`src/rtl/ysyx_22040386_trap_ctrl.sv`:
```
// Machine-mode trap entry/return sequencer at the writeback boundary; owns the CSR write port.
// Optional MTVEC_VECTORED_EN: vectored mtvec targets for interrupt causes.
module ysyx_22040386_trap_ctrl #(
    parameter int CSR_W = 64
) (
    input  logic             i_clk,
    input  logic             i_rst_n,
    input  logic             i_WB_valid,
    input  logic             i_WB_ecall,
    input  logic             i_WB_mret,
    input  logic             i_WB_timer_intr,
    input  logic [CSR_W-1:0] i_WB_pc,
    input  logic [CSR_W-1:0] i_WB_next_pc,
    input  logic             i_WB_csr_wen,
    input  logic [11:0]      i_WB_csr_waddr,
    input  logic [CSR_W-1:0] i_WB_csr_wdata,
    input  logic [CSR_W-1:0] i_mstatus,
    input  logic [CSR_W-1:0] i_mie,
    input  logic [CSR_W-1:0] i_mtvec,
    input  logic [CSR_W-1:0] i_mepc,
    output logic             o_csr_wen,
    output logic [11:0]      o_csr_waddr,
    output logic [CSR_W-1:0] o_csr_wdata,
    output logic             o_stall,
    output logic             o_flush,
    output logic             o_redirect,
    output logic [CSR_W-1:0] o_redirect_pc,
    output logic             o_busy
);

    typedef enum logic [2:0] {IDLE, W_MEPC, W_MCAUSE, W_MSTATUS, W_MRET, REDIRECT} state_t;

    localparam logic [11:0]      ADDR_MSTATUS = 12'h300;
    localparam logic [11:0]      ADDR_MEPC    = 12'h341;
    localparam logic [11:0]      ADDR_MCAUSE  = 12'h342;
    localparam logic [CSR_W-1:0] CAUSE_ECALL  = CSR_W'(11);
    localparam logic [CSR_W-1:0] CAUSE_TIMER  = {1'b1, (CSR_W-1)'(7)};

    state_t           state;
    logic [CSR_W-1:0] mepc_q;
    logic [CSR_W-1:0] cause_q;

    logic             timer_take;
    logic             trig_trap;
    logic             trig_ret;
    logic             trigger;
    logic [CSR_W-1:0] ms_trap;
    logic [CSR_W-1:0] ms_ret;
    logic [CSR_W-1:0] trap_tgt;

    // ecall and mret outrank the interrupt; a masked interrupt waits for a later IDLE cycle
    assign timer_take = i_WB_timer_intr & i_mstatus[3] & i_mie[7];
    assign trig_trap  = i_WB_valid & (i_WB_ecall | (~i_WB_mret & timer_take));
    assign trig_ret   = i_WB_valid & ~i_WB_ecall & i_WB_mret;
    assign trigger    = (state == IDLE) & (trig_trap | trig_ret);

    assign o_stall = i_rst_n & (trigger | (state != IDLE));

    always_comb begin
        ms_trap        = i_mstatus;
        ms_trap[7]     = i_mstatus[3];
        ms_trap[3]     = 1'b0;
        ms_trap[12:11] = 2'b11;
        ms_ret         = i_mstatus;
        ms_ret[3]      = i_mstatus[7];
        ms_ret[7]      = 1'b1;
        ms_ret[12:11]  = 2'b11;
    end

`ifdef MTVEC_VECTORED_EN
    always_comb begin
        trap_tgt = {i_mtvec[CSR_W-1:2], 2'b00};
        if (cause_q[CSR_W-1] && (i_mtvec[1:0] == 2'b01))
            trap_tgt = trap_tgt + CSR_W'({cause_q[5:0], 2'b00});
    end
    logic unused_bits;
    assign unused_bits = &{1'b0, i_mie[CSR_W-1:8], i_mie[6:0]};
`else
    assign trap_tgt = {i_mtvec[CSR_W-1:2], 2'b00};
    logic unused_bits;
    assign unused_bits = &{1'b0, i_mie[CSR_W-1:8], i_mie[6:0], i_mtvec[1:0]};
`endif

    // The port is WB's in IDLE (trigger cycle included) and the sequencer's otherwise
    always_comb begin
        o_csr_wen   = 1'b0;
        o_csr_waddr = 12'h0;
        o_csr_wdata = '0;
        if (i_rst_n) begin
            case (state)
                IDLE: begin
                    o_csr_wen   = i_WB_csr_wen;
                    o_csr_waddr = i_WB_csr_waddr;
                    o_csr_wdata = i_WB_csr_wdata;
                end
                W_MEPC:    begin o_csr_wen = 1'b1; o_csr_waddr = ADDR_MEPC;    o_csr_wdata = mepc_q;  end
                W_MCAUSE:  begin o_csr_wen = 1'b1; o_csr_waddr = ADDR_MCAUSE;  o_csr_wdata = cause_q; end
                W_MSTATUS: begin o_csr_wen = 1'b1; o_csr_waddr = ADDR_MSTATUS; o_csr_wdata = ms_trap; end
                W_MRET:    begin o_csr_wen = 1'b1; o_csr_waddr = ADDR_MSTATUS; o_csr_wdata = ms_ret;  end
                default: ;
            endcase
        end
    end

    always_ff @(posedge i_clk or negedge i_rst_n) begin
        if (!i_rst_n) begin
            state         <= IDLE;
            mepc_q        <= '0;
            cause_q       <= '0;
            o_flush       <= 1'b0;
            o_redirect    <= 1'b0;
            o_redirect_pc <= '0;
            o_busy        <= 1'b0;
        end else begin
            o_flush    <= 1'b0;
            o_redirect <= 1'b0;
            case (state)
                IDLE: begin
                    if (trig_trap) begin
                        state   <= W_MEPC;
                        o_busy  <= 1'b1;
                        mepc_q  <= i_WB_ecall ? i_WB_pc : i_WB_next_pc;
                        cause_q <= i_WB_ecall ? CAUSE_ECALL : CAUSE_TIMER;
                    end else if (trig_ret) begin
                        state   <= W_MRET;
                        o_busy  <= 1'b1;
                        mepc_q  <= i_WB_pc;
                        cause_q <= '0;
                    end
                end
                W_MEPC:   state <= W_MCAUSE;
                W_MCAUSE: state <= W_MSTATUS;
                W_MSTATUS: begin
                    state         <= REDIRECT;
                    o_redirect    <= 1'b1;
                    o_flush       <= 1'b1;
                    o_redirect_pc <= trap_tgt;
                end
                W_MRET: begin
                    state         <= REDIRECT;
                    o_redirect    <= 1'b1;
                    o_flush       <= 1'b1;
                    o_redirect_pc <= i_mepc;
                end
                default: begin
                    state         <= IDLE;
                    o_busy        <= 1'b0;
                    o_redirect_pc <= '0;
                end
            endcase
        end
    end

endmodule

```
`config.mk`:
```
export PLATFORM = asap7
export DESIGN_NAME = ysyx_22040386_trap_ctrl
export DESIGN_NICKNAME = d
export VERILOG_FILES = /design/src/rtl/ysyx_22040386_trap_ctrl.sv
export SDC_FILE = /design/constraint.sdc
export NUM_CORES = 1
export LEC_CHECK = 0
export ABC_CLOCK_PERIOD_IN_PS = 459
export BUFFER_PORTS_ARGS = -buffer_cell BUFx2_ASAP7_75t_R
export CAP_MARGIN = 15
export CORE_MARGIN = 1
export CORE_UTILIZATION = 35
export CORNER = WC
export DETAILED_ROUTE_END_ITERATION = 12
export PLACE_DENSITY = 0.61
export SLEW_MARGIN = 15
export SYNTH_ARGS = -nofsm -noshare
export SYNTH_HDL_FRONTEND = slang
export SYNTH_SLANG_ARGS = --single-unit
export TNS_END_PERCENT = 30
```
`constraint.sdc`:
```
# times in ps, capacitances in fF
create_clock -name i_clk -period 459 [get_ports i_clk]
set_input_delay 91.8 -clock i_clk [delete_from_list [all_inputs] [get_ports i_clk]]
set_output_delay 91.8 -clock i_clk [all_outputs]
set_load 5 [all_outputs]
```
-- After elaboration in Yosys (flattened, before gate mapping)
Index checks and enable logic that the tools add are counted.
W data, S select, Z words.
- equal/unequal tests: 5
- reduce and logical (&&, ||, !) cells: 8
- bitwise gates (word level): 14
- multiplexer cells: 20
- operators with widths (cell ; number):
    $mux W64 ; 7
    $pmux W64 S5 ; 1
    $pmux W64 S3 ; 1
    $pmux W12 S4 ; 1
    $mux W12 ; 1
    $pmux W3 S4 ; 1
    $and A1 B1 Y1 ; 8
    $eq A3 B2 Y1 const B ; 2
    $mux W3 ; 2
    $mux W1 ; 4
    $pmux W1 S2 ; 2
    $reduce_and A2 Y1 ; 2
    $reduce_or A4 Y1 ; 1
    $eq A3 B1 Y1 const B ; 1
    $eq A3 B3 Y1 const B ; 1
    $logic_not A3 Y1 ; 1
    $ne A3 B3 Y1 const B ; 1
    $not A1 Y1 ; 3
    $or A1 B1 Y1 ; 3
    $reduce_bool A3 Y1 ; 1
    $reduce_or A3 Y1 ; 1
    $reduce_bool A2 Y1 ; 1
    $reduce_or A2 Y1 ; 1
- input port bits: 467
- output and inout bits: 145
- register bits after elaboration: 197
- logic and storage cells: 53

-- Depth between registers and ports, before layout
Gate-level depths: netlist of run 1.
- depth after elaboration: 9
- gate-level depth with buffers: 7
- mapped depth without buffers: 4

-- Worst setup path before layout of run 1
Ideal clock, no wire load.
- path type: register -> output
- start: reg state[1]
- end: out o_csr_wdata[7]
- path buffers: 2
- cell stages (with the launch flop): 7
- slack: 7.0 ps
- data required time: 367.2 ps
- arrival time: 360.2 ps
- cell sequence: DFFASRHQNx1 BUFx3 BUFx3 INVx1 AND2x2 OA211x2 OA21x2
- word-level cells in the longest chain between the ends: 3
- elaborated cells between the ends (all ways): 7
- classes of those cells: 4 x eq/ne; 2 x mux; 1 x reduce/logical
- RTL lines (item ; RTL line ; source):
    start, declared ; 39 ; state_t state;
    start signal, assigned ; 107 ; state <= IDLE;
    start signal, assigned ; 120 ; state <= W_MEPC;
    start signal, assigned ; 125 ; state <= W_MRET;
    $eq A3 B3 Y1 (tied with other cells) ; 90 ; case (state)
    $pmux W64 S5 (*) ; 90 ;
    $mux W64 (*) ; 89 ; if (i_rst_n) begin
    end, declared ; 23 ; output logic [CSR_W-1:0] o_csr_wdata,
Every way passes the cells marked *; elsewhere a longest branch is shown, timed or not.

-- Worst setup path in the final report of run 1
- start: reg state[0]
- end: out o_csr_wdata[36]
The elaborated chain is that of the path after synthesis.

==> run summary, run 1 <==
power density cells -> 12100 nW/um^2
Routed M3 length -> 2420 um
reg-to-reg critical path endpoint -> mepc_q[23]$_DFFE_PN0P_
largest family of logic cells by synthesized area -> compound AO/OA/AOI/OAI gates
Avg Cell Area, Syn -> 0.119 sq um
WP data required -> 367 ps
total CTS buffers -> 17
DRT antenna net count -> 0
DRT Pass-1 Iters -> 4
Cells after Synth -> 1337
post-route cell area -> 222 sq um
DP Worst Slack -> -21.6 ps
worst setup path endpoint -> o_csr_wdata[36]
Core Util, Final -> 49.5%
worst min path class -> in -> reg
number of port buffers -> 544
crit path kind -> reg -> out
M3 Use GR -> 21.4%
die height -> 23.4 um
mapped cell area -> 160 sq um
ant diodes -> 0
post-synthesis sequential area ratio -> 32.3%
# setup viols final -> 78
Adder-Cell Fraction of Synth Area -> 0%
WP depth -> 8
row cnt -> 78
post-DR wirelength/cell -> 2.56 um
Clk pin slew, worst setup/hold paths -> 20 ps
Post-Route WL -> 5450 um
Initial Util -> 35.5%
grt ovf -> 0
clk sinks -> 136
DP Wirelength -> 4200 um
via count -> 15300
CTS tree -> built
crit share post-route -> 130%
Tightest Pin Transition -> 232 ps
Simple-Gate Fraction of Synth Area -> 27.5%
via-per-instance ratio -> 7.20
GRT Total Usage -> 11.5%
Synth top area share -> 32.3%
filler instances -> 2522
Setup Skew -> 7.94 ps
endpoint type of the worst setup path -> output pin
most frequent cell after synthesis -> OA21x2
Hold Fails Final Rpt -> 0
CTS root buf -> BUFx8
Post-synth ARST share -> 100%
die area -> 546 sq um
Core Box Area -> 449 sq um
Compound-Gate Fraction of Synth Area -> 28.7%
grt M2 use -> 24.5%
number of synthesized register bits -> 136
wire length on M4 -> 828 um
Tot Pwr -> 2.69 mW
XOR/XNOR Fraction of Synth Area -> 0.100%
largest net degree at the start of global routing -> 67
top cell type by total area after synthesis -> DFFASRHQNx1
final worst setup slack -> -137 ps
Area Growth Syn to Fin -> 39.3%
DRT M2 WL -> 1830 um
Worst Setup Start Kind -> flop
RSZ-0062 raised after global routing -> yes
Longest Clk Path Bufs -> 2
delay-heaviest family, CP -> buffers and inverters
die span in x -> 23.4 um
final net count -> 2424
M4 GRT Util -> 6.16%
Slew Limit Fails -> 0
Ports -> 612
final std cells w/o fill -> 2126
Main synth FF type -> DFFASRHQNx1
minimum clock period -> 596 ps
Ys Warns -> 1
Worst Reg-to-Reg Cells -> 7
status -> complete, but fails checks
H-tree depth -> 4
placed inst area -> 204 sq um
failing checks -> setup timing
count of different cell masters after synthesis -> 24
Placer Congestion -> 0.575
grt peak-use layer -> M2
Worst Path Arrival -> 504 ps
Max Cap Viol -> 0
sum of buffers and inverters on the critical path -> 4
r2r startpoint -> state[0]$_DFFE_PN0P_
Slowest cell on crit path -> DFFASRHQNx1
number of global-route vias before repair -> 14100
VDD IR-drop max -> 5.55 mV
commonest cells in the netlist -> OA21x2 (263), BUFx2 (170), DFFASRHQNx1 (136)
cell mode on critical path -> OA21x2
residual DRC count -> 0
Iter 0 DRT Violations -> 355
slowest cell delay on critical path -> 92 ps
ranking of synthesized cells by area -> DFFASRHQNx1 (32%), OA21x2 (17%), BUFx2 (7.8%), AND3x1 (7.1%), NAND2x1 (6.2%)
worst setup path start -> state[0]$_DFFE_PN0P_
Max-slew headroom -> 27.6%
Crit Path Max Fanout -> 10
Max Fclk -> 1680 MHz
placed cell count -> 2060
clock latency on the worst-skew pair -> 113 ps
global-route wire length before repair -> 7840 um
share of cells above drive strength 1 -> 52.5%
reg2reg setup slack -> 4 ps
critical path cell sequence -> BUFx3 > BUFx12f > BUFx4f > AND2x2 > OA21x2 > OA21x2 > OA21x2 > BUFx4f
Leak -> 2670 nW
## what timing repair did
| action | CTS | global route |
|---|---|---|
| setup buffers | 9 | 5 |
| gates cloned | 3 | 6 |
| endpoints found under the setup margin | 78 | 128 |
| resized for setup | 160 | 105 |
| hold buffers | 3 | 8 |
| endpoints found under the hold margin | 10 | 9 |
| pin swaps | 2 | 35 |
## layout make-up
type                    instances  area, sq um  share of cell area [%]
multi-input cells             928         91.7                    41.2
repair buffers                659         58.2                    26.2
flip-flops and latches        136         51.6                    23.2
tie cells                     136         5.95                    2.68
clock buffers                  20         5.76                    2.59
well taps                     156         4.55                    2.05
inverters                      79         3.50                    1.57
clock inverters                12         1.14                   0.511
## how the worst min path moves through the flow
stage,slack [ps],start,depth (start not counted),endpoint
4_1_cts,0.2,i_mepc[26],2,o_redirect_pc[26]$_DFFE_PN0N_
6_report,7,i_mepc[29],2,o_redirect_pc[29]$_DFFE_PN0N_
3_3_place_gp,88,cause_q[2]$_DFFE_PN0P_,1,cause_q[2]$_DFFE_PN0P_
2_1_floorplan,64,i_rst_n,0,cause_q[1]$_DFFE_PN0P_
3_5_place_dp,89,cause_q[2]$_DFFE_PN0P_,1,cause_q[2]$_DFFE_PN0P_
5_1_grt,0.2,i_mepc[28],2,o_redirect_pc[28]$_DFFE_PN0N_
## power breakdown
group / internal (mW) / leakage [nW] / switching (mW) / total [mW]
clock network: 0.221 / 144 / 0.137 / 0.358
registers: 0.481 / 341 / 0.0921 / 0.573
logic: 0.905 / 2190 / 0.854 / 1.76
## metal layers
metal	vias up	part of all wire, %
M7	-	0
M6	0	0
M5	0	7.0
M4	303	15
M3	1108	44
M2	8139	33
M1	5753	-
## worst reg2reg max path, delay by kind of cell (launching register included)
kind,cells,stage delay (ps)
AOI/OAI and AO/OA,2,61
buffers and inverters,4,225
DFF,1,92
and+or+nand+nor,1,44
## registers in the layout (all words and copies together) (netlist names)
register and cells:
mepc_q 64, o_redirect 1, o_busy 1, o_redirect_pc 64, cause_q 3, state 3
## layout by cell type (no fill, tap or decap), drive strengths merged
cell type / instances
TIEHI: 136
OA211: 5
DFFASRHQN: 136
AND4: 65
NAND2: 113
AND2: 67
OR2: 3
NOR2: 61
OA21: 263
BUF: 679
AO21: 68
AOI21: 2
AND3: 130
NAND3: 1
OR3: 50
OAI21: 2
AO22: 47
AO32: 50
XOR2: 1
INV: 91
## metrics by stage
step                      setup TNS (ps)  hold slack, ps
final                              -9140            6.90
after detailed placement            -907            88.7
after floorplan                        0            63.6
after CTS                          -9557           0.182
after global placement              -981            87.6
after global routing              -10597           0.164
## cells by family (layout without fill, tap and decap cells)
kind of cell | after synthesis | count (layout)
compound gates | 437 | 437
xor+xnor | 1 | 1
flops | 136 | 136
buf+inv | 272 | 770
simple gates | 490 | 490
other cells | 1 | 136
Note: power is estimated with default switching activity, not from simulation.
==> run 2: changes to the inputs <==
- CORE_AREA: default -> 1 1 19.7 19.9
- CORE_MARGIN: 1 -> default
- CORE_UTILIZATION: 35 -> default
- DIE_AREA: default -> 0 0 20.7 20.9
- HOLD_SLACK_MARGIN: default -> 10.0
- PLACE_DENSITY: 0.61 -> 0.76
==> run summary, run 2 (synthesis gave the netlist of run 1 again) <==
Max Cap Viol -> 0 (unchanged)
RSZ-0062 raised after global routing -> yes
Max-slew headroom -> 32.3% (+4.6 points)
multi-input logic area -> 92.2 sq um (+0.57%)
residual DRC count -> 0 (unchanged)
ant diodes -> 0 (unchanged)
placed inst area -> 204 sq um (+0.40%)
filler instances -> 1903 (-25%)
worst min path class -> in -> reg
DP Worst Slack -> -20.4 ps (+1.19 ps)
die height -> 20.9 um (-11%)
FF+latch area -> 51.6 sq um (unchanged)
grt M2 use -> 30.6% (+6.0 points)
Iter 0 DRT Violations -> 334 (-5.9%)
crit path kind -> reg -> out
die span in x -> 20.7 um (-11%)
number of global-route vias before repair -> 14500 (+3.1%)
cell mode on critical path -> OA21x2
sum of buffers and inverters on the critical path -> 4 (unchanged)
post-route cell area -> 225 sq um (+1.4%)
largest net degree at the start of global routing -> 57 (-15%)
Core Util, Final -> 64.9% (+15 points)
delay-heaviest family, CP -> buffers and inverters
post-DR wirelength/cell -> 2.48 um (-3.3%)
Clk pin slew, worst setup/hold paths -> 21 ps (about the same)
Ports -> 612 (unchanged)
power density cells -> 11700 nW/um^2 (-3.5%)
most common cell after layout, fill and taps aside -> BUFx2
crit share post-route -> 129% (-1.3 points)
Slowest cell on crit path -> DFFASRHQNx1
Slew Limit Fails -> 0 (unchanged)
GRT Total Usage -> 14.4% (+2.9 points)
share of cells above drive strength 1 -> 53.7% (+1.2 points)
M3 Use GR -> 27.7% (+6.3 points)
row cnt -> 69 (-12%)
Fin Setup TNS -> -10000 ps (-860 ps)
via count -> 15800 (+3.1%)
failing checks -> setup timing
number of port buffers -> 544 (unchanged)
grt peak-use layer -> M2
DP Wirelength -> 4040 um (-3.8%)
global-route wire length before repair -> 7940 um (+1.4%)
M4 GRT Util -> 7.09% (+0.93 points)
Area Growth Syn to Fin -> 41.2%
critical path cell sequence -> BUFx6f > BUFx12f > BUFx12f > AND2x4 > OA21x2 > OA21x2 > OA21x2 > BUFx6f
die area -> 433 sq um (-21%)
final std cells w/o fill -> 2159 (+1.6%)
WP data required -> 367 ps (about the same)
placed cell count -> 2056 (-0.19%)
status -> complete, but fails checks
DRT Pass-1 Iters -> 4 (unchanged)
# setup viols final -> 130 (+67%)
via-per-instance ratio -> 7.31 (+1.5%)
final worst setup slack -> -131 ps (+6.18 ps)
VDD IR-drop max -> 3.90 mV (-30%)
Worst Setup Start Kind -> flop
grt ovf -> 0 (unchanged)
Worst Path Arrival -> 498 ps (-6 ps)
Hold Worst Slack -> 20.3 ps (+13.4 ps)
CTS tree -> built
clock latency on the worst-skew pair -> 122 ps (+9 ps)
biggest regs -> mepc_q x64, o_redirect_pc x64
Core Box Area -> 347 sq um (-23%)
DRT antenna net count -> 0 (unchanged)
most frequent cells in the layout -> BUFx2 (561), OA21x2 (263), DFFASRHQNx1 (136), TIEHIx1 (136), AND3x1 (129)
Tot Pwr -> 2.63 mW (-2.2%)
CTS root buf -> BUFx4
Crit Path Max Fanout -> 7 (-3)
minimum clock period -> 590 ps (-6.18 ps)
endpoint type of the worst setup path -> output pin
Setup Skew -> 7.34 ps (-0.598 ps)
Max Fclk -> 1690 MHz (+1.0%)
clk sinks -> 136 (unchanged)
Tightest Pin Transition -> 217 ps (-14.9 ps)
slowest cell delay on critical path -> 92 ps (about the same)
Initial Util -> 46.0% (+10 points)
Post-Route WL -> 5350 um (-1.8%)
Placer Congestion -> 0.602 (+4.8%)
Leak -> 2740 nW (+2.5%)
H-tree depth -> 4 (unchanged)
Longest Clk Path Bufs -> 2 (unchanged)
final net count -> 2477 (+2.2%)
Hold Fails Final Rpt -> 0 (unchanged)
total CTS buffers -> 17 (unchanged)
## run 2: worst reg2reg max path: stages, from the launching register on
cell and delay, ps:
DFFASRHQNx1 109, BUFx3 42, BUFx4 56, AND4x1 60, OAI21x1 40, BUFx6f 61, NAND2x1 44, OA21x2 36
## run 2: metal layers
layer  vias to the layer above  routed length (um)  share of wire [%]
M1                        5857                   -                  -
M2                        8158                1710                 32
M3                        1427                2440                 46
M4                         328                 839                 16
M5                           2                 363                6.8
M6                           0                   1              0.019
M7                           -                   0                  0
## run 2: final timing paths
| path | start | endpoint | slack (ps) | cells after the start |
|---|---|---|---|---|
| max | state[0]$_DFFE_PN0P_ | o_csr_wdata[49] | -131 | 8 |
| min in group asynchronous | i_rst_n | o_redirect_pc[16]$_DFFE_PN0N_ | 36 | 3 |
| max reg2reg | state[2]$_DFFE_PN0P_ | mepc_q[10]$_DFFE_PN0P_ | -17 | 7 |
| min reg2reg | cause_q[2]$_DFFE_PN0P_ | cause_q[2]$_DFFE_PN0P_ | 89 | 1 |
| min | i_WB_valid | cause_q[1]$_DFFE_PN0P_ | 20 | 2 |
| max in group asynchronous | i_rst_n | mepc_q[22]$_DFFE_PN0P_ | 308 | 4 |
## run 2: layout make-up
type / instances / area share [%]
repair buffers: 712 / 28.2
well taps: 138 / 1.79
clock buffers: 20 / 1.69
multi-input cells: 928 / 40.9
clock inverters: 10 / 0.388
inverters: 79 / 1.56
flip-flops and latches: 136 / 22.9
tie cells: 136 / 2.64
## run 2: what timing repair did
action                                 4_1_cts  5_1_grt
gates resized for setup                    272       42
setup buffers                                4        3
setup endpoints to repair                  117      159
gates cloned                                10        4
pin swaps                                   17       63
hold buffers                                52        0
endpoints found under the hold margin       71        0
## run 2: power breakdown
group | switching, mW | internal [mW] | total (mW)
sequential | 0.0941 | 0.480 | 0.574
combinational | 0.867 | 0.931 | 1.80
clock | 0.114 | 0.143 | 0.257
==> run 3: changes to the inputs <==
- PLACE_DENSITY: 0.76 -> default
- PLACE_DENSITY_LB_ADDON: default -> 0.1
==> run summary, run 3 (synthesis gave the netlist of run 1 again) <==
Tot Pwr -> 2.55 mW (-3.2%)
Hold Fails Final Rpt -> 0 (unchanged)
status -> complete, but fails checks
Setup Skew -> 7.58 ps (+0.235 ps)
VDD IR-drop max -> 3.99 mV (+2.1%)
largest net degree at the start of global routing -> 65 (+14%)
minimum clock period -> 607 ps (+17.1 ps)
GRT Total Usage -> 13.8% (-0.65 points)
WP data required -> 367 ps (about the same)
row cnt -> 69 (unchanged)
Initial Util -> 46.0% (unchanged)
number of port buffers -> 544 (unchanged)
worst min path class -> in -> reg
grt ovf -> 0 (unchanged)
Core Box Area -> 347 sq um (unchanged)
power density cells -> 11600 nW/um^2 (-0.73%)
Hold Crit Depth -> 3 (+1)
reg2reg setup slack -> -2 ps (+15 ps)
Tightest Pin Transition -> 202 ps (-14.3 ps)
Slew Limit Fails -> 0 (unchanged)
DP Wirelength -> 3920 um (-3.0%)
post-route cell area -> 220 sq um (-2.5%)
die span in x -> 20.7 um (unchanged)
die height -> 20.9 um (unchanged)
final std cells w/o fill -> 2136 (-1.1%)
DRT Pass-1 Iters -> 4 (unchanged)
DP Worst Slack -> -13.3 ps (+7.12 ps)
Max Cap Viol -> 0 (unchanged)
Iter 0 DRT Violations -> 300 (-10%)
RSZ-0062 raised after global routing -> yes
die area -> 433 sq um (unchanged)
via-per-instance ratio -> 7.23 (-1.1%)
most common cell after layout, fill and taps aside -> BUFx2
H-tree depth -> 4 (unchanged)
Hold Path End -> o_redirect_pc[34]$_DFFE_PN0N_
biggest regs -> mepc_q x64, o_redirect_pc x64
Routed M3 length -> 2230 um (-8.8%)
total CTS buffers -> 17 (unchanged)
crit share post-route -> 132% (+3.7 points)
Leak -> 2600 nW (-5.2%)
via count -> 15400 (-2.1%)
Worst Path Arrival -> 515 ps (+17 ps)
DRT M2 WL -> 1710 um (unchanged)
Worst Reg-to-Reg Cells -> 7 (unchanged)
ant diodes -> 0 (unchanged)
# setup viols final -> 84 (-35%)
Max Fclk -> 1650 MHz (-2.8%)
Worst Setup Start Kind -> flop
Min-Delay Startpoint -> i_mepc[34]
final worst setup slack -> -148 ps (-17.1 ps)
endpoint type of the worst setup path -> output pin
global-route wire length before repair -> 7580 um (-4.5%)
Ports -> 612 (unchanged)
CTS root buf -> BUFx4
crit path kind -> reg -> out
post-DR wirelength/cell -> 2.41 um (-2.9%)
Post-Route WL -> 5140 um (-3.9%)
Placer Congestion -> 0.595 (-1.1%)
CTS tree -> built
reg-to-reg critical path endpoint -> mepc_q[48]$_DFFE_PN0P_
placed cell count -> 2041 (-0.73%)
placed inst area -> 203 sq um (-0.61%)
residual DRC count -> 0 (unchanged)
Crit Path Max Fanout -> 20 (+13)
failing checks -> setup timing
clock latency on the worst-skew pair -> 123 ps (about the same)
DRT antenna net count -> 0 (unchanged)
Max-slew headroom -> 36.8% (+4.5 points)
r2r startpoint -> state[0]$_DFFE_PN0P_
Core Util, Final -> 63.3% (-1.6 points)
Longest Clk Path Bufs -> 2 (unchanged)
clk sinks -> 136 (unchanged)
final net count -> 2452 (-1.0%)
Area Growth Syn to Fin -> 37.6%
max layer used -> M6
number of global-route vias before repair -> 14100 (-2.8%)
share of cells above drive strength 1 -> 53.2% (-0.53 points)
wire length on M4 -> 760 um (-9.4%)
most frequent cells in the layout -> BUFx2 (559), OA21x2 (263), DFFASRHQNx1 (136), TIEHIx1 (136), AND3x1 (129)
Clk pin slew, worst setup/hold paths -> 23 ps (about the same)
[run 3: cell count changes in the layout (fill, tap and decap cells not counted), sizes merged]
cell	delta
BUF	-22
INV	-1
[run 3: metal layers]
layer / up-vias / track usage, %
M1: 5809 / -
M2: 8005 / 29.2
M3: 1278 / 24.6
M4: 342 / 7.44
M5: 2 / 7.35
M6: 0 / 0
M7: - / 0
[run 3: worst max-delay path by stage]
stage,to,start,cells past startpoint
3_3_place_gp,o_csr_wdata[26],state[0]$_DFFE_PN0P_,7
3_5_place_dp,o_csr_wdata[26],state[0]$_DFFE_PN0P_,7
5_1_grt,o_csr_wdata[20],state[0]$_DFFE_PN0P_,7
2_1_floorplan,o_csr_wdata[7],state[1]$_DFFE_PN0P_,6
6_report,o_csr_wdata[20],state[0]$_DFFE_PN0P_,7
4_1_cts,o_csr_wdata[45],state[0]$_DFFE_PN0P_,7
[run 3: stage by stage]
stage,setup TNS (ps),hold WS [ps]
CTS,-10310,12.1
global route,-12344,14.1
global placement,-387,88.1
finish,-10287,22.4
detailed placement,-422,87.8
floorplan,0,63.6
[run 3: area by class of cell]
class | instances | area (sq um)
Fill cell | 2013 | 127
Multi-Input combinational cell | 928 | 90.9
Timing Repair Buffer | 687 | 58.6
Sequential cell | 136 | 51.6
Tie cell | 136 | 5.95
Clock buffer | 23 | 4.40
Tap cell | 138 | 4.02
Inverter | 79 | 3.50
Clock inverter | 9 | 0.744
[run 3: where the power goes]
group,internal [mW],leakage [nW],switching [mW]
clock network,0.161,101,0.115
registers,0.480,341,0.0933
logic,0.859,2150,0.836
[run 3: worst max-delay path, stage by stage (launching register included)]
cell and delay, ps:
DFFASRHQNx1 113, BUFx3 56, BUFx12f 38, AND2x2 35, OA21x2 38, OA21x2 36, OA21x2 38, BUFx6f 30
[run 3: repair_timing]
action / CTS / global route
endpoints found under the setup margin: 78 / 163
setup buffers: 1 / 5
pin swaps: 4 / 6
hold endpoints to repair: 71 / 1
hold buffers: 52 / 1
gates cloned: 0 / 4
resized for setup: 87 / 136
